This design was run with modified .lib files in place of the original ASAP7 PDK's. Gate delays, capacitances and power were changed (see the excerpt below), so these are not the results of the original ASAP7. The PDK's .lef, .gds and wire RC files are unchanged.

**config.mk**
```make
export PLATFORM = asap7
export DESIGN_NAME = rf_wr_arbiter
export DESIGN_NICKNAME = d
export VERILOG_FILES = /design/src/rtl/rf_wr_arbiter.sv
export SDC_FILE = /design/constraint.sdc
export NUM_CORES = 1
export LEC_CHECK = 0
export ABC_AREA = 1
export BUFFER_PORTS_ARGS = -buffer_cell BUFx2_ASAP7_75t_R
export CORE_UTILIZATION = 55
export CORNER = TC
export CTS_CLUSTER_SIZE = 14
export DETAILED_ROUTE_END_ITERATION = 8
export GPL_ROUTABILITY_DRIVEN = 0
export PLACE_DENSITY = 0.81
export SETUP_SLACK_MARGIN = 40.0
export SLEW_MARGIN = 20
export SYNTH_ARGS = -nofsm -noshare
export SYNTH_HDL_FRONTEND = slang
export SYNTH_SLANG_ARGS = --single-unit
export TC_NLDM_LIB_FILES = /design/modified/asap7sc7p5t_AO_RVT_TT_nldm_211120.lib /design/modified/asap7sc7p5t_INVBUF_RVT_TT_nldm_220122.lib /design/modified/asap7sc7p5t_OA_RVT_TT_nldm_211120.lib /design/modified/asap7sc7p5t_SIMPLE_RVT_TT_nldm_211120.lib /design/modified/asap7sc7p5t_SEQ_RVT_TT_nldm_220123.lib
export TNS_END_PERCENT = 100
```
**constraint.sdc**
```tcl
# times in ps, capacitances in fF
create_clock -name clk -period 1600 [get_ports clk]
set_input_delay 320 -clock clk [delete_from_list [all_inputs] [get_ports clk]]
set_output_delay 320 -clock clk [all_outputs]
set_load 1 [all_outputs]
```
**src/rtl/rf_wr_arbiter.sv**
```systemverilog
`default_nettype none
// ============================================================================
// Module   : rf_wr_arbiter
// Purpose  : Round-robin write-back arbiter for the 8-bit register file
//            (ALU, scratch RAM, stack pointer, input port). Optional build
//            macro RF_ARB_STATS_EN adds the wr_cnt / conflict statistics.
// Revision : 1.0 - initial release
// ============================================================================
module rf_wr_arbiter #(
  parameter int ADDR_W = 5,
  parameter int NREQ   = 4
) (
  input  logic              clk,
  input  logic              rst_n,
  input  logic              hold,
  input  logic [NREQ-1:0]   req,
  input  logic [ADDR_W-1:0] addr0,
  input  logic [ADDR_W-1:0] addr1,
  input  logic [ADDR_W-1:0] addr2,
  input  logic [ADDR_W-1:0] addr3,
  output logic [NREQ-1:0]   ack,
  output logic              rf_wr,
  output logic [ADDR_W-1:0] rf_adrx,
  output logic [1:0]        rf_wr_sel,
`ifdef RF_ARB_STATS_EN
  output logic [15:0]       wr_cnt,
  output logic              conflict,
`endif
  output logic              busy
);

  typedef enum logic [0:0] {
    ST_IDLE  = 1'b0,
    ST_WRITE = 1'b1
  } state_t;

  localparam logic [1:0] c_sel_one = 2'd1;

  state_t            r_state;
  logic [1:0]        r_ptr;
  logic [NREQ-1:0]   r_ack;
  logic [ADDR_W-1:0] r_adrx;
  logic [1:0]        r_sel;

  logic [ADDR_W-1:0] w_addr [NREQ];
  logic [NREQ-1:0]   w_elig;
  logic              w_any;
  logic              w_multi;
  logic              w_grant;
  logic [1:0]        w_win;
  logic [1:0]        w_idx;
  logic              w_found;

  assign w_addr[0] = addr0;
  assign w_addr[1] = addr1;
  assign w_addr[2] = addr2;
  assign w_addr[3] = addr3;

  // The source acked this cycle is masked so a late REQ drop cannot double-grant.
  assign w_elig  = req & ~r_ack;
  assign w_any   = |w_elig;
  assign w_multi = |(w_elig & (w_elig - NREQ'(1)));
  assign w_grant = ~hold & w_any;

  always_comb begin
    w_win   = r_ptr;
    w_found = 1'b0;
    w_idx   = r_ptr;
    for (int k = 0; k < NREQ; k++) begin
      w_idx = r_ptr + 2'(k);
      if (!w_found && w_elig[w_idx]) begin
        w_win   = w_idx;
        w_found = 1'b1;
      end
    end
  end

  always_ff @(posedge clk or negedge rst_n) begin
    if (!rst_n) begin
      r_state <= ST_IDLE;
      r_ptr   <= 2'd0;
      r_ack   <= '0;
      r_adrx  <= '0;
      r_sel   <= 2'd0;
    end else if (w_grant) begin
      r_state <= ST_WRITE;
      r_ack   <= NREQ'(1) << w_win;
      r_adrx  <= w_addr[w_win];
      r_sel   <= w_win;
      r_ptr   <= w_win + c_sel_one;
    end else begin
      // Address and select keep their last values; only the write strobe drops.
      r_state <= ST_IDLE;
      r_ack   <= '0;
    end
  end

  assign ack       = r_ack;
  assign rf_wr     = (r_state == ST_WRITE);
  assign rf_adrx   = r_adrx;
  assign rf_wr_sel = r_sel;
  assign busy      = rst_n & w_any;

`ifdef RF_ARB_STATS_EN
  logic [15:0] r_wr_cnt;
  logic        r_conflict;

  always_ff @(posedge clk or negedge rst_n) begin
    if (!rst_n) begin
      r_wr_cnt   <= 16'd0;
      r_conflict <= 1'b0;
    end else begin
      if ((r_state == ST_WRITE) && (r_wr_cnt != 16'hFFFF)) begin
        r_wr_cnt <= r_wr_cnt + 16'd1;
      end
      r_conflict <= w_grant & w_multi;
    end
  end

  assign wr_cnt   = r_wr_cnt;
  assign conflict = r_conflict;
`endif

endmodule
`default_nettype wire

```
**asap7_excerpts/config.mk**
```make
# Some lines of asap7/config.mk
# The design's config.mk overrides what is set with ?=.
export DONT_USE_CELLS          = *x1p*_ASAP7* *xp*_ASAP7*
export DONT_USE_CELLS          += SDF* ICG*
export IO_PLACER_H             ?= M4
export IO_PLACER_V             ?= M5
export PLACE_DENSITY ?= 0.60
export MIN_ROUTING_LAYER       ?= M2
export MIN_CLK_ROUTING_LAYER   ?= M4
export MAX_ROUTING_LAYER       ?= M7
```
**asap7_excerpts/tech.lef**
```lef
# Some lines of asap7/lef/asap7_tech_1x_201209.lef
LAYER M1
  TYPE ROUTING ;
  DIRECTION VERTICAL ;
  PITCH 0.036 ;
  WIDTH 0.018 ;
END M1
LAYER M2
  TYPE ROUTING ;
  DIRECTION HORIZONTAL ;
  WIDTH 0.018 ;
  PITCH 0.045 0.036 ;
END M2
LAYER M3
  TYPE ROUTING ;
  DIRECTION VERTICAL ;
  PITCH 0.036 ;
  WIDTH 0.018 ;
END M3
LAYER M4
  TYPE ROUTING ;
  DIRECTION HORIZONTAL ;
  PITCH 0.048 ;
  WIDTH 0.024 ;
END M4
LAYER M5
  TYPE ROUTING ;
  DIRECTION VERTICAL ;
  PITCH 0.048 ;
  WIDTH 0.024 ;
END M5
LAYER M6
  TYPE ROUTING ;
  DIRECTION HORIZONTAL ;
  PITCH 0.064 ;
  WIDTH 0.032 ;
END M6
LAYER M7
  TYPE ROUTING ;
  DIRECTION VERTICAL ;
  PITCH 0.064 ;
  WIDTH 0.032 ;
  TYPE ROUTING ;
  DIRECTION VERTICAL ;
END M7
# Some lines of asap7/lef/asap7sc7p5t_28_R_1x_220121a.lef
SITE asap7sc7p5t
  CLASS CORE ;
  SIZE 0.054 BY 0.270 ;
END asap7sc7p5t
```
**asap7_excerpts/setRC.tcl**
```tcl
# Some lines of asap7/setRC.tcl
# kohm/um and fF/um, for estimates until the routed wires are extracted.
set_layer_rc -layer M2 -resistance 4.62311E-02 -capacitance 1.84542E-01
set_layer_rc -layer M3 -resistance 3.63251E-02 -capacitance 1.53955E-01
set_layer_rc -layer M4 -resistance 2.03083E-02 -capacitance 1.89434E-01
set_layer_rc -layer M5 -resistance 1.93005E-02 -capacitance 1.71593E-01
set_layer_rc -layer M6 -resistance 1.18619E-02 -capacitance 1.76146E-01
set_layer_rc -layer M7 -resistance 1.25311E-02 -capacitance 1.47030E-01
set_wire_rc -signal -resistance 3.23151E-02 -capacitance 1.73323E-01
set_wire_rc -clock -resistance 5.13971E-02 -capacitance 1.44549E-01
```
**asap7_excerpts/modified/cells.lib**
```liberty
/* Modified .lib (not the original ASAP7 values) */
/* Excerpt of the modified library that the flow read. Cells: for some kinds of gate, the type with
   the most total area after synthesis (run 1). It also covers part of the worst setup path after
   layout (run 1). Delay tables are given for some arcs of that path, cut to the rows and columns
   near its slews and loads. Where several tables fit an arc's edges, the slowest sets its delay;
   tables that set no delay on this path are left out. The other tables are samples, cut to their
   first index points. Units and nominal conditions, the same in each file, are given once. Other
   cells, attributes and tables are omitted. */
/* /design/modified/asap7sc7p5t_AO_RVT_TT_nldm_211120.lib (modified) */
library (asap7sc7p5t_AO_RVT_TT_nldm_211120) {
  delay_model : table_lookup;
  capacitive_load_unit (1,ff);
  leakage_power_unit : "1pW";
  time_unit : "1ps";
  voltage_unit : "1V";
  input_threshold_pct_fall : 50;
  input_threshold_pct_rise : 50;
  nom_voltage : 0.7;
  output_threshold_pct_fall : 50;
  output_threshold_pct_rise : 50;
  slew_lower_threshold_pct_fall : 10;
  slew_lower_threshold_pct_rise : 10;
  slew_upper_threshold_pct_fall : 90;
  slew_upper_threshold_pct_rise : 90;
  lu_table_template (delay_template_7x7_x1) {
    variable_1 : input_net_transition;
    variable_2 : total_output_net_capacitance;
  }
  cell (AO21x1_ASAP7_75t_R) {
    area : 0.08748;
    leakage_power () {
      value : 203.839;
    }
    pin (Y) {
      direction : output;
      function : "(A1 * A2) + (B)";
    }
    pin (A1) {
      direction : input;
      capacitance : 0.817357;
      rise_capacitance : 0.817357;
      fall_capacitance : 0.804794;
    }
    pin (A2) {
      direction : input;
      capacitance : 0.837929;
      rise_capacitance : 0.837929;
      fall_capacitance : 0.837327;
    }
    pin (B) {
      direction : input;
      capacitance : 0.838983;
      rise_capacitance : 0.82983;
      fall_capacitance : 0.838983;
    }
  }
  cell (AO221x1_ASAP7_75t_R) {
    area : 0.1458;
    pin (Y) {
      direction : output;
      function : "(A1 * A2) + (B1 * B2) + (C)";
      timing () {
        related_pin : "C";
        timing_sense : positive_unate;
        timing_type : combinational;
        when : "(A1 * !A2 * B1 * !B2)";
        cell_fall (delay_template_7x7_x1) {
          index_1 ("5, 10, 20, 40");
          index_2 ("5.76, 11.52, 23.04");
          values ( \
            "63.4511, 88.1398, 136.517", \
            "65.0759, 89.7801, 138.15", \
            "68.2623, 92.966, 141.34", \
            "74.2948, 99.0359, 147.401" \
          );
        }
      }
    }
    pin (A1) {
      direction : input;
      capacitance : 0.693708;
      rise_capacitance : 0.683434;
      fall_capacitance : 0.693708;
    }
    pin (A2) {
      direction : input;
      capacitance : 0.643281;
      rise_capacitance : 0.640026;
      fall_capacitance : 0.643281;
    }
    pin (B1) {
      direction : input;
      capacitance : 0.761219;
      rise_capacitance : 0.760938;
      fall_capacitance : 0.761219;
    }
    pin (B2) {
      direction : input;
      capacitance : 0.712882;
      rise_capacitance : 0.712882;
      fall_capacitance : 0.704725;
    }
    pin (C) {
      direction : input;
      capacitance : 0.708037;
      rise_capacitance : 0.69862;
      fall_capacitance : 0.708037;
    }
  }
}
/* /design/modified/asap7sc7p5t_INVBUF_RVT_TT_nldm_220122.lib (modified) */
library (asap7sc7p5t_INVBUF_RVT_TT_nldm_211120) {
  lu_table_template (delay_template_7x7_x1) {
    variable_1 : input_net_transition;
    variable_2 : total_output_net_capacitance;
  }
  power_lut_template (power_template_7x7_x1) {
    variable_1 : input_transition_time;
    variable_2 : total_output_net_capacitance;
  }
  cell (BUFx12f_ASAP7_75t_R) {
    area : 0.26244;
    leakage_power () {
      value : 851.287;
    }
    pin (Y) {
      direction : output;
      function : "A";
      internal_power () {
        related_pin : "A";
        rise_power (power_template_7x7_x1) {
          index_1 ("5, 10");
          index_2 ("5.76, 11.52, 23.04");
          values ( \
            "0.914002, 0.95206, 0.98873", \
            "0.898645, 0.93359, 0.970678" \
          );
        }
      }
    }
    pin (A) {
      direction : input;
      capacitance : 2.50688;
      rise_capacitance : 2.50688;
      fall_capacitance : 2.50531;
    }
  }
  cell (BUFx2_ASAP7_75t_R) {
    area : 0.0729;
    pin (Y) {
      direction : output;
      function : "A";
      timing () {
        related_pin : "A";
        timing_sense : positive_unate;
        timing_type : combinational;
        cell_fall (delay_template_7x7_x1) {
          index_1 ("5, 10, 20");
          index_2 ("1.44, 2.88, 5.76");
          values ( \
            "30.4738, 35.5042, 44.1878", \
            "33.2546, 38.3208, 47.0054", \
            "39.3266, 44.2515, 52.8256" \
          );
        }
      }
    }
    pin (A) {
      direction : input;
      capacitance : 0.571679;
      rise_capacitance : 0.571679;
      fall_capacitance : 0.571626;
    }
  }
  cell (INVx1_ASAP7_75t_R) {
    area : 0.04374;
    leakage_power () {
      value : 97.7133;
    }
    pin (Y) {
      direction : output;
      function : "!A";
      timing () {
        related_pin : "A";
        timing_sense : negative_unate;
        timing_type : combinational;
        cell_rise (delay_template_7x7_x1) {
          index_1 ("5, 10");
          index_2 ("0.72, 1.44, 2.88");
          values ( \
            "9.18651, 13.0889, 20.7154", \
            "11.5701, 15.4491, 23.0262" \
          );
        }
      }
    }
    pin (A) {
      direction : input;
      capacitance : 0.8617;
      rise_capacitance : 0.8617;
      fall_capacitance : 0.861309;
    }
  }
}
/* /design/modified/asap7sc7p5t_SIMPLE_RVT_TT_nldm_211120.lib (modified) */
library (asap7sc7p5t_SIMPLE_RVT_TT_nldm_211120) {
  lu_table_template (delay_template_7x7_x1) {
    variable_1 : input_net_transition;
    variable_2 : total_output_net_capacitance;
  }
  power_lut_template (power_template_7x7_x1) {
    variable_1 : input_transition_time;
    variable_2 : total_output_net_capacitance;
  }
  cell (AND2x2_ASAP7_75t_R) {
    area : 0.08748;
    leakage_power () {
      value : 214.194;
    }
    pin (Y) {
      direction : output;
      function : "(A * B)";
      timing () {
        related_pin : "B";
        timing_sense : positive_unate;
        timing_type : combinational;
        cell_fall (delay_template_7x7_x1) {
          index_1 ("80, 160");
          index_2 ("1.44, 2.88");
          values ( \
            "62.2933, 67.6093", \
            "82.2192, 88.1626" \
          );
        }
      }
    }
    pin (A) {
      direction : input;
      capacitance : 0.604158;
      rise_capacitance : 0.604158;
      fall_capacitance : 0.587629;
    }
    pin (B) {
      direction : input;
      capacitance : 0.657902;
      rise_capacitance : 0.657531;
      fall_capacitance : 0.657902;
    }
  }
  cell (NAND2x1_ASAP7_75t_R) {
    area : 0.08748;
    leakage_power () {
      value : 91.2355;
    }
    pin (Y) {
      direction : output;
      function : "(!A) + (!B)";
      timing () {
        related_pin : "B";
        timing_sense : negative_unate;
        timing_type : combinational;
        cell_rise (delay_template_7x7_x1) {
          index_1 ("20, 40");
          index_2 ("1.44, 2.88");
          values ( \
            "18.1223, 24.4636", \
            "24.3133, 32.2771" \
          );
        }
      }
      internal_power () {
        related_pin : "B";
        rise_power (power_template_7x7_x1) {
          index_1 ("5, 10");
          index_2 ("0.72, 1.44, 2.88");
          values ( \
            "0.145421, 0.151206, 0.155891", \
            "0.1397, 0.144233, 0.149475" \
          );
        }
      }
    }
    pin (A) {
      direction : input;
      capacitance : 0.960478;
      rise_capacitance : 0.960478;
      fall_capacitance : 0.925352;
    }
    pin (B) {
      direction : input;
      capacitance : 0.960621;
      rise_capacitance : 0.959178;
      fall_capacitance : 0.960621;
    }
  }
  cell (NOR2x1_ASAP7_75t_R) {
    area : 0.08748;
    leakage_power () {
      value : 89.4485;
    }
    pin (Y) {
      direction : output;
      function : "(!A * !B)";
      timing () {
        related_pin : "A";
        timing_sense : negative_unate;
        timing_type : combinational;
        cell_rise (delay_template_7x7_x1) {
          index_1 ("5, 10, 20");
          index_2 ("0.72, 1.44");
          values ( \
            "14.8139, 19.2921", \
            "17.2138, 21.7274", \
            "21.0243, 26.0467" \
          );
        }
      }
    }
    pin (A) {
      direction : input;
      capacitance : 1.24169;
      rise_capacitance : 1.19504;
      fall_capacitance : 1.24169;
    }
    pin (B) {
      direction : input;
      capacitance : 1.2613;
      rise_capacitance : 1.2613;
      fall_capacitance : 1.25824;
    }
  }
  cell (OR3x1_ASAP7_75t_R) {
    area : 0.08748;
    leakage_power () {
      value : 97.7986;
    }
    pin (Y) {
      direction : output;
      function : "(A) + (B) + (C)";
      timing () {
        related_pin : "A";
        timing_sense : positive_unate;
        timing_type : combinational;
        cell_rise (delay_template_7x7_x1) {
          index_1 ("5, 10");
          index_2 ("0.72, 1.44, 2.88");
          values ( \
            "24.8798, 30.6025, 41.4779", \
            "28.0133, 33.7253, 44.6178" \
          );
        }
      }
    }
    pin (A) {
      direction : input;
      capacitance : 0.585594;
      rise_capacitance : 0.585594;
      fall_capacitance : 0.583518;
    }
    pin (B) {
      direction : input;
      capacitance : 0.547531;
      rise_capacitance : 0.536326;
      fall_capacitance : 0.547531;
    }
    pin (C) {
      direction : input;
      capacitance : 0.547815;
      rise_capacitance : 0.535563;
      fall_capacitance : 0.547815;
    }
  }
  cell (TIEHIx1_ASAP7_75t_R) {
    area : 0.04374;
    leakage_power () {
      value : 1.6046;
    }
    pin (H) {
      direction : output;
      function : "1";
    }
  }
  cell (XOR2x1_ASAP7_75t_R) {
    area : 0.17496;
    leakage_power () {
      value : 266.882;
    }
    pin (Y) {
      direction : output;
      function : "(A * !B) + (!A * B)";
      timing () {
        related_pin : "A";
        timing_sense : positive_unate;
        timing_type : combinational;
        when : "!B";
        cell_rise (delay_template_7x7_x1) {
          index_1 ("5, 10");
          index_2 ("0.72, 1.44");
          values ( \
            "28.3627, 33.5648", \
            "31.184, 36.2842" \
          );
        }
      }
    }
    pin (A) {
      direction : input;
      capacitance : 1.59495;
      rise_capacitance : 1.59495;
      fall_capacitance : 1.57792;
    }
    pin (B) {
      direction : input;
      capacitance : 1.59871;
      rise_capacitance : 1.59871;
      fall_capacitance : 1.55484;
    }
  }
}
/* /design/modified/asap7sc7p5t_SEQ_RVT_TT_nldm_220123.lib (modified) */
library (asap7sc7p5t_SEQ_RVT_TT_nldm_220123) {
  lu_table_template (delay_template_7x7) {
    variable_1 : input_net_transition;
    variable_2 : total_output_net_capacitance;
  }
  power_lut_template (passive_power_template_7x1) {
    variable_1 : input_transition_time;
  }
  cell (DFFASRHQNx1_ASAP7_75t_R) {
    area : 0.37908;
    leakage_power () {
      value : 343.38;
    }
    pin (QN) {
      direction : output;
      function : "IQN";
      timing () {
        related_pin : "CLK";
        timing_sense : non_unate;
        timing_type : rising_edge;
        cell_rise (delay_template_7x7) {
          index_1 ("5, 10, 20");
          index_2 ("0.72, 1.44");
          values ( \
            "93.8534, 103.345", \
            "97.0096, 106.498", \
            "103.15, 112.67" \
          );
        }
      }
    }
    pin (CLK) {
      direction : input;
      capacitance : 0.592511;
      rise_capacitance : 0.592511;
      fall_capacitance : 0.590203;
      internal_power () {
        when : "(!D * !RESETN * !SETN * !QN)";
        rise_power (passive_power_template_7x1) {
          index_1 ("5, 10");
          values ( \
            "0.315077, 0.311647" \
          );
        }
      }
    }
    pin (D) {
      direction : input;
      capacitance : 0.718949;
      rise_capacitance : 0.718949;
      fall_capacitance : 0.715206;
    }
    pin (RESETN) {
      direction : input;
      capacitance : 0.946931;
      rise_capacitance : 0.946931;
      fall_capacitance : 0.943775;
    }
    pin (SETN) {
      direction : input;
      capacitance : 1.3817;
      rise_capacitance : 1.37887;
      fall_capacitance : 1.3817;
    }
    ff (IQN,IQNN) {
      clear : "!SETN";
      clocked_on : "CLK";
      next_state : "!D";
      preset : "!RESETN";
    }
  }
}
```
# results with the modified .lib
-- The excerpt's cells in the synthesized netlist (run 1)
- cells by type (cell ; number ; total area (um^2)):
    NAND2x1 ; 78 ; 6.823
    DFFASRHQNx1 ; 14 ; 5.307
    BUFx12f ; 5 ; 1.312
    INVx1 ; 21 ; 0.919
    AO21x1 ; 10 ; 0.875
    AND2x2 ; 2 ; 0.175
    NOR2x1 ; 2 ; 0.175
    XOR2x1 ; 1 ; 0.175
    AO221x1 ; 1 ; 0.146
    OR3x1 ; 1 ; 0.087
    TIEHIx1 ; 1 ; 0.044
    types not in the excerpt (9) ; 47 ; 7.392
    total ; 183 ; 23.430

-- Cell delays on the worst setup path of the routed design (run 1)
Loads are pin plus wire capacitance. Wire resistance can move a delay away from a plain table lookup.
- kind: input port to output port
- arrival at the input port: 320.0 ps
- arcs (cell ; timing arc ; edges ; wire delay to the input (ps) ; input slew (ps) ; output load (fF) ; arc delay (ps)):
    BUFx2 ; A->Y ; fall->fall ; 0.0 ; 0.1 ; 3.56 ; 34.6
    NAND2x1 ; B->Y ; fall->rise ; 0.3 ; 28.2 ; 2.11 ; 23.8
    NAND2x1 ; A->Y ; rise->fall ; 0.2 ; 48.3 ; 0.78 ; 15.2
    AO221x1 ; C->Y ; fall->fall ; 0.1 ; 17.4 ; 7.81 ; 74.8
    AND2x2 ; B->Y ; fall->fall ; 1.4 ; 82.4 ; 0.61 ; 59.8
    BUFx2 ; A->Y ; fall->fall ; 0.0 ; 16.7 ; 1.17 ; 36.3
- arrival: 566.9 ps
- required time: 1280.0 ps
- slack: 713.1 ps

# results with the modified .lib
==> out/results.tsv, run 1 <==
metric	value	unit
share of the yosys chip area belonging to registers	22.7	%
ys async rst share	100	%
number of nets in the layout	262	
Simple-Gate Fraction of Synth Area	60.0	%
HPWL Detailed	320	µm
Detailed Route Iter0 Violations	10	
Yosys cell types	20	
Largest stage delay, worst path	75	ps
Root Driver	BUFx2	
CTS sink cnt	14	
number of fill cells in the layout	239	
commonest non-fill, non-tap cell in the layout	NAND2x1	
setup bufs post-CTS	0	
All-Layer GR Usage	6.96	%
DR vias	1557	
post-synthesis compound-gate area fraction	4.36	%
Layout area overhead	16.0	%
Die X	8.53	µm
Setup TNS Final	0	ps
clk slew on worst S/H paths	49	ps
core region area	40.2	µm²
CP Max Fanout	8	
Final min period	887	ps
residual DRC count	0	
Worst Setup End Kind	primary output	
number of hold buffers added after cts	0	
XOR/XNOR Fraction of Synth Area	1.43	%
Max Cap Viol	0	
Post-Syn Area	23.4	µm²
Clock Latency Late Sink	77	ps
Final ANT Viol Nets	0	
routed len/inst	1.36	µm
Cell Chain, Critical Path	BUFx2 > NAND2x1 > NAND2x1 > AO221x1 > AND2x2 > BUFx2	
Clock Tree Buf Depth	2	
first-pass GRT wire length	642	µm
slowest stage cell, crit path	AO221x1	
Hold Path Class	reg2reg	
Core Rows	23	
largest net degree at the start of global routing	16	
share of the synthesized area in the top cell type	29.1	%
IO buf count	39	
fin. max-slew vios	0	
Req. time, crit path	1280	ps
Syn. warnings	1	
Setup WS pre-CTS	714	ps
I/O pin total	40	
# H-tree levels	1	
critical path type	in2out	
RSZ-0062 raised after global routing	false	
top cell type by total area after synthesis	NAND2x1	
post-cts resize count	0	
Hold Violations, Final	0	
cells taking the most area after synthesis	NAND2x1 29%, DFFASRHQNx1 23%, NAND3x1 18%	
Mean Syn Cell Area	0.128	µm²
Slew @ Worst Pin	194	ps
Setup crit start kind	primary input	
Vias per Instance	5.56	
most frequent cells in the layout	78 x NAND2x1, 42 x BUFx2, 26 x NAND3x1	
Final Cycle Share	55.4	%
Max Fclk	1.13	GHz
largest family of logic cells by synthesized area	simple AND/OR/NAND/NOR gates	
Cells after Synth	183	
Final Skew	6.31	ps
Die Y	8.53	µm
CTS buffer count	3	
Worst Path Arrival	567	ps
FF+latch count, synth	14	
# diodes	0	
synthesized-area fraction occupied by adder cells	0	%
Die Footprint	72.7	µm²
share of cells above drive strength 1	28.2	%
CTS tree	built	
setup violators final	0	
Worst slew margin	39.3	%
final worst slack	713	ps
Starting Density	58.2	%
vias in the first global route	1577	
Synth Flop Type	DFFASRHQNx1	
outcome	finished clean	
global route overflow	0	
Post-Route WL	380	µm
First-pass DRT Iterations	2	
-- final timing paths --
check / slack, ps / cells after the start / from / endpoint
setup reg to reg: 921 / 12 / r_ptr[1]$_DFFE_PN0P_ / ack[1]$_DFF_PN0_
setup / recovery: 713 / 6 / req[2] / busy
hold reg to reg: 123 / 2 / rf_adrx[1]$_DFFE_PN0P_ / rf_adrx[1]$_DFFE_PN0P_
max in group asynchronous: 1334 / 1 / rst_n / rf_adrx[2]$_DFFE_PN0P_
min in group asynchronous: 226 / 1 / rst_n / ack[2]$_DFF_PN0_
hold / removal: 123 / 2 / rf_adrx[1]$_DFFE_PN0P_ / rf_adrx[1]$_DFFE_PN0P_
-- registers in the layout, indices dropped and copies added, names as in the netlist --
| signal | cells |
|---|---|
| rf_wr | 1 |
| r_ptr | 2 |
| rf_adrx | 5 |
| rf_wr_sel | 2 |
| ack | 4 |
-- layout make-up --
type,count,area (µm²),area share (%)
tie,14,0.612,2.25
clock buffer,4,0.365,1.34
tap,46,1.34,4.94
sequential,14,5.31,19.5
inverter,24,1.21,4.45
multi-input combinational,138,15.4,56.7
timing repair buffer,40,2.93,10.8
-- critical path: cells and delay by family --
kind | cells | cell delay, ps
and+or+nand+nor | 3 | 99
buffers and inverters | 2 | 71
AOI/OAI and AO/OA | 1 | 75
-- cell usage after synthesis (2+ instances only) --
| master | number |
|---|---|
| NOR2x1 | 2 |
| BUFx12f | 5 |
| INVx1 | 21 |
| NAND3x1 | 26 |
| NAND3x2 | 2 |
| NAND2x1 | 78 |
| DFFASRHQNx1 | 14 |
| NAND2x2 | 13 |
| AND2x2 | 2 |
| AO21x1 | 10 |
-- routing by layer --
layer / vias to the layer above / track usage (%) / wire length (µm)
M1: 643 / - / -
M2: 813 / 13.2 / 125
M3: 81 / 15.9 / 201
M4: 20 / 2.13 / 36
M5: 0 / 2.29 / 17
M6: 0 / 0 / 0
M7: - / 0 / 0
-- metrics by stage --
step	utilization, %	instance area [µm²]	instances	hold slack [ps]
after floorplan	-	24.0	196	123
after global placement	66.6	26.8	276	126
after detailed placement	66.6	26.8	276	127
after CTS	67.5	27.2	280	123
after global routing	67.5	27.2	280	125
final	67.5	27.2	280	123
-- cells by family (layout without fill, tap and decap cells) --
| group | after synthesis | in the layout |
|---|---|---|
| buf+inv | 30 | 68 |
| simple gates | 125 | 125 |
| flops | 14 | 14 |
| compound gates | 11 | 11 |
| xor+xnor | 2 | 2 |
| other cells | 1 | 14 |
Power of run 1 is not shown: default switching activity piles up to over one toggle a cycle in this logic, so the estimate is an artifact.
==> inputs of run 2 (changes only) <==
--- a/config.mk
+++ b/config.mk
@@ -7,12 +7,12 @@
 export LEC_CHECK = 0
 export ABC_AREA = 1
 export BUFFER_PORTS_ARGS = -buffer_cell BUFx2_ASAP7_75t_R
-export CORE_UTILIZATION = 55
+export CORE_UTILIZATION = 50
 export CORNER = TC
 export CTS_CLUSTER_SIZE = 14
 export DETAILED_ROUTE_END_ITERATION = 8
 export GPL_ROUTABILITY_DRIVEN = 0
-export PLACE_DENSITY = 0.81
+export PLACE_DENSITY = 0.78
 export SETUP_SLACK_MARGIN = 40.0
 export SLEW_MARGIN = 20
 export SYNTH_ARGS = -nofsm -noshare
==> constraint.sdc (replaced) <==
# times in ps, capacitances in fF
create_clock -name clk -period 730 [get_ports clk]
set_input_delay 146 -clock clk [delete_from_list [all_inputs] [get_ports clk]]
set_output_delay 146 -clock clk [all_outputs]
set_load 1 [all_outputs]
# results with the modified .lib
==> out/results.tsv, run 2 (same netlist as run 1, synthesis figures left out) <==
metric	value	unit
Slew @ Worst Pin	126	ps
HPWL Detailed	315	µm
Max Fclk	1.57	GHz
global route overflow	0	
IO buf count	39	
CTS tree	built	
setup slack, reg-to-reg	94	ps
DR vias	1552	
Crit path buffers/inverters	6	
Core Rows	25	
cell family with most CP delay	simple AND/OR/NAND/NOR gates	
Largest stage delay, worst path	116	ps
Starting Density	51.0	%
Final min period	636	ps
Die Y	8.85	µm
vias in the first global route	1521	
Reg-to-Reg Start	r_ptr[0]$_DFFE_PN0P_	
outcome	finished clean	
Detailed Route Iter0 Violations	20	
All-Layer GR Usage	6.36	%
Worst Path Arrival	687	ps
first-pass GRT wire length	650	µm
routed len/inst	1.32	µm
Final Cycle Share	87.2	%
reg2reg end	ack[1]$_DFF_PN0_	
share of cells above drive strength 1	29.1	%
Layout area overhead	17.6	%
Die Footprint	78.2	µm²
setup violators final	0	
CTS sink cnt	14	
Setup crit start kind	flip-flop	
slowest stage cell, crit path	DFFASRHQNx1	
number of nets in the layout	265	
residual DRC count	0	
CTS buffer count	3	
commonest non-fill, non-tap cell in the layout	NAND2x1	
Hold Violations, Final	0	
Final ANT Viol Nets	0	
most frequent cells in the layout	78 x NAND2x1, 42 x BUFx2, 26 x NAND3x1	
I/O pin total	40	
Root Driver	BUFx2	
Worst Setup End Kind	flip-flop	
number of flip-flops in the largest register	5	
Hold Path Class	in2async	
number of fill cells in the layout	272	
Final Skew	5.81	ps
fin. max-slew vios	0	
critical path type	reg2reg	
post-cts resize count	0	
Die X	8.85	µm
# diodes	0	
Worst slew margin	60.5	%
core region area	45.9	µm²
CP Max Fanout	12	
# H-tree levels	1	
number of hold buffers added after cts	0	
setup bufs post-CTS	0	
Crit. path cell count	15	
clk slew on worst S/H paths	49	ps
Post-Route WL	379	µm
Finished Core Util	60.0	%
Worst Reg-to-Reg Cells	15	
RSZ-0062 raised after global routing	false	
largest net degree at the start of global routing	16	
Max Cap Viol	0	
Clock Latency Late Sink	77	ps
Setup TNS Final	0	ps
crit path from	r_ptr[0]$_DFFE_PN0P_	
Req. time, crit path	781	ps
Cell Chain, Critical Path	BUFx3 > INVx8 > NAND3x1 > NAND3x1 > NAND2x1 > NAND2x1 > INVx1 > NAND2x2 > NAND2x2 > NAND2x2 > INVx1 > NAND2x1 > INVx1 > NAND2x1 > INVx1	
First-pass DRT Iterations	3	
Clock Tree Buf Depth	2	
Vias per Instance	5.41	
[run 2: worst reg2reg max path, stage delays in order (launching register included)]
cell and delay (ps):
DFFASRHQNx1 116, BUFx3 76, INVx8 35, NAND3x1 38
NAND3x1 23, NAND2x1 26, NAND2x1 17, INVx1 36
NAND2x2 20, NAND2x2 47, NAND2x2 53, INVx1 30
NAND2x1 20, INVx1 27, NAND2x1 25, INVx1 22
[run 2: how the worst max path moves through the flow]
| stage | slack (ps) | endpoint |
|---|---|---|
| after floorplan | 178 | r_ptr[1]$_DFFE_PN0P_ |
| after global placement | 75 | ack[1]$_DFF_PN0_ |
| after detailed placement | 67 | ack[1]$_DFF_PN0_ |
| after CTS | 65 | ack[1]$_DFF_PN0_ |
| after global routing | 64 | ack[1]$_DFF_PN0_ |
| final | 94 | ack[1]$_DFF_PN0_ |
[run 2: layout make-up]
cell class              count  area [µm²]  share of cell area, %
well taps                  50        1.46                   5.29
inverters                  24        1.21                   4.39
tie cells                  14       0.612                   2.22
clock buffers               4       0.365                   1.32
repair buffers             43        3.19                   11.6
flip-flops and latches     14        5.31                   19.3
multi-input cells         138        15.4                   55.9
[run 2: metrics by stage]
stage                     worst slack (ps)  cells  area, µm²  hold slack (ps)
final                                 93.5    287       27.6             53.1
after global routing                  64.4    287       27.6             51.4
after CTS                             64.8    284       27.3             52.6
after detailed placement              67.3    280       26.9              126
after global placement                74.6    280       26.9              125
after floorplan                        178    196       24.0              107
[run 2: routing by layer]
metal	global-route usage, %	routed length [µm]
M2	13.9	145
M6	0	0
M7	0	0
M5	1.62	13
M4	2.72	38
M3	12.6	181
Power of run 2 is left out for the same reason.
==> inputs of run 3 (changes only) <==
--- a/config.mk
+++ b/config.mk
@@ -5,14 +5,14 @@
 export SDC_FILE = /design/constraint.sdc
 export NUM_CORES = 1
 export LEC_CHECK = 0
-export ABC_AREA = 1
 export BUFFER_PORTS_ARGS = -buffer_cell BUFx2_ASAP7_75t_R
-export CORE_UTILIZATION = 50
+export CORE_MARGIN = 0.75
+export CORE_UTILIZATION = 46
 export CORNER = TC
 export CTS_CLUSTER_SIZE = 14
 export DETAILED_ROUTE_END_ITERATION = 8
 export GPL_ROUTABILITY_DRIVEN = 0
-export PLACE_DENSITY = 0.78
+export PLACE_DENSITY = 0.77
 export SETUP_SLACK_MARGIN = 40.0
 export SLEW_MARGIN = 20
 export SYNTH_ARGS = -nofsm -noshare
# results with the modified .lib
==> out/results.tsv, run 3 <==
metric	value	unit
CTS sink cnt	14	
number of hold buffers added after cts	0	
Die Footprint	51.4	µm²
share of cells above drive strength 1	46.8	%
Mean Syn Cell Area	0.142	µm²
Synth Flop Type	DFFASRHQNx1	
Clock Latency Late Sink	76	ps
Finished Core Util	62.0	%
number of nets in the layout	182	
Worst Path Arrival	672	ps
core region area	30.3	µm²
global route overflow	0	
Final min period	626	ps
Setup crit start kind	flip-flop	
RSZ-0062 raised after global routing	false	
# H-tree levels	1	
residual DRC count	0	
routed len/inst	1.45	µm
Final Skew	4.43	ps
Starting Density	48.8	%
Worst slew margin	49.4	%
clk slew on worst S/H paths	52	ps
CTS tree	built	
outcome	finished clean	
Die X	7.17	µm
Final Cycle Share	85.8	%
Setup WS pre-CTS	108	ps
most frequent cells in the layout	42 x BUFx2, 15 x INVx1, 14 x DFFASRHQNx1, 14 x TIEHIx1, 8 x OA21x2	
Setup TNS Final	0	ps
register area	5.31	µm²
Layout area overhead	27.1	%
Yosys cell types	32	
All-Layer GR Usage	7.41	%
HPWL Detailed	237	µm
commonest non-fill, non-tap cell in the layout	BUFx2	
Hold Violations, Final	0	
Power Density	8570	mW/mm²
Vias per Instance	5.68	
final worst slack	104	ps
number of flip-flops in the largest register	5	
P_leak	0.0147	µW
cell with the most instances after synthesis	INVx1	
vias in the first global route	1185	
post-cts resize count	0	
Syn. warnings	1	
Clock Tree Buf Depth	2	
Detailed Route Iter0 Violations	22	
share of the synthesized area in the top cell type	35.9	%
Max Fclk	1.60	GHz
I/O pin total	40	
Final ANT Viol Nets	0	
DR vias	1102	
Cells after Synth	104	
first-pass GRT wire length	483	µm
footprint of the multi-input gates	7.73	µm²
ys async rst share	100	%
Slew @ Worst Pin	162	ps
CTS buffer count	3	
Synth top cells by count	15 x INVx1, 14 x DFFASRHQNx1, 8 x OA21x2	
CP Max Fanout	12	
setup violators final	0	
Post-Route WL	282	µm
# diodes	0	
Worst Setup End Kind	flip-flop	
share of the yosys chip area belonging to registers	35.9	%
FF+latch count, synth	14	
Core Rows	20	
top cell type by total area after synthesis	DFFASRHQNx1	
critical path type	reg2reg	
cells taking the most area after synthesis	DFFASRHQNx1 36%, OA21x2 5.5%, INVx1 4.4%	
maximum VDD drop	4.59	mV
setup bufs post-CTS	0	
Die Y	7.17	µm
Max Cap Viol	0	
First-pass DRT Iterations	2	
Post-Syn Area	14.8	µm²
Hold Path Class	in2async	
Root Driver	BUFx2	
Req. time, crit path	776	ps
largest net degree at the start of global routing	16	
number of fill cells in the layout	169	
IO buf count	39	
fin. max-slew vios	0	
## run 3: cell count changes after synthesis, moves of 4 or more
cell	change
INVx1	-6
NAND2x2	-12
NAND3x1	-25
AND3x1	+4
NAND2x1	-72
AO21x1	-4
OA21x2	+8
OA211x2	+4
BUFx12f	-4
## run 3: final timing paths
path                                          endpoint  cells past startpoint  slack (ps)                    from
worst min-delay path            rf_adrx[3]$_DFFE_PN0P_                      1          51                   rst_n
min in group clk                rf_adrx[2]$_DFFE_PN0P_                      3          97                addr0[2]
worst max-delay path            rf_adrx[0]$_DFFE_PN0P_                      5         104    r_ptr[0]$_DFFE_PN0P_
worst min register to register  rf_adrx[2]$_DFFE_PN0P_                      1         126  rf_adrx[2]$_DFFE_PN0P_
max in group asynchronous             ack[3]$_DFF_PN0_                      1         635                   rst_n
worst max register to register  rf_adrx[0]$_DFFE_PN0P_                      5         104    r_ptr[0]$_DFFE_PN0P_
## run 3: worst max-delay path, stage by stage (launching register included)
cell	delay (ps)
DFFASRHQNx1	189
OA211x2	136
OA21x2	78
NOR2x2	80
AO211x2	61
OA211x2	48
## run 3: where the power goes
group          internal [µW]  switching, µW  total, µW
registers               42.4           12.2       54.6
logic                   36.6           54.0       90.6
clock network           7.23           8.85       16.1
## run 3: layer usage
metal / global-route usage [%] / routed length [µm] / up-vias
M4: 2.75 / 30 / 26
M6: 0 / 0 / 0
M3: 15.1 / 134 / 65
M5: 3.27 / 18 / 0
M1: - / - / 433
M2: 15.2 / 98 / 578
M7: 0 / 0 / -
## run 3: metrics by stage
step | power [µW] | cells | area [µm²] | hold slack (ps)
global route | 168 | 194 | 18.8 | 48.9
finish | 161 | 194 | 18.8 | 50.7
floorplan | 142 | 117 | 15.4 | 107
CTS | 162 | 194 | 18.8 | 51.3
global placement | 145 | 190 | 18.4 | 127
detailed placement | 147 | 190 | 18.4 | 129
## run 3: cell families after synthesis
| family | count (synthesis) | share of synthesized area, % |
|---|---|---|
| flip-flops | 14 | 35.9 |
| AO/OA/AOI/OAI | 32 | 28.7 |
| buffers and inverters | 23 | 11.6 |
| XOR/XNOR | 1 | 1.18 |
| AND/OR/NAND/NOR | 33 | 22.4 |
| other | 1 | 0.296 |
## run 3: layout make-up
cell class / instances / area share [%]
Sequential cell: 14 / 28.2
Clock buffer: 4 / 1.94
Timing Repair Buffer: 39 / 15.1
Tie cell: 14 / 3.26
Tap cell: 40 / 6.20
Multi-Input combinational cell: 66 / 41.1
Inverter: 17 / 4.19
Note: power is estimated with default switching activity, not from simulation.
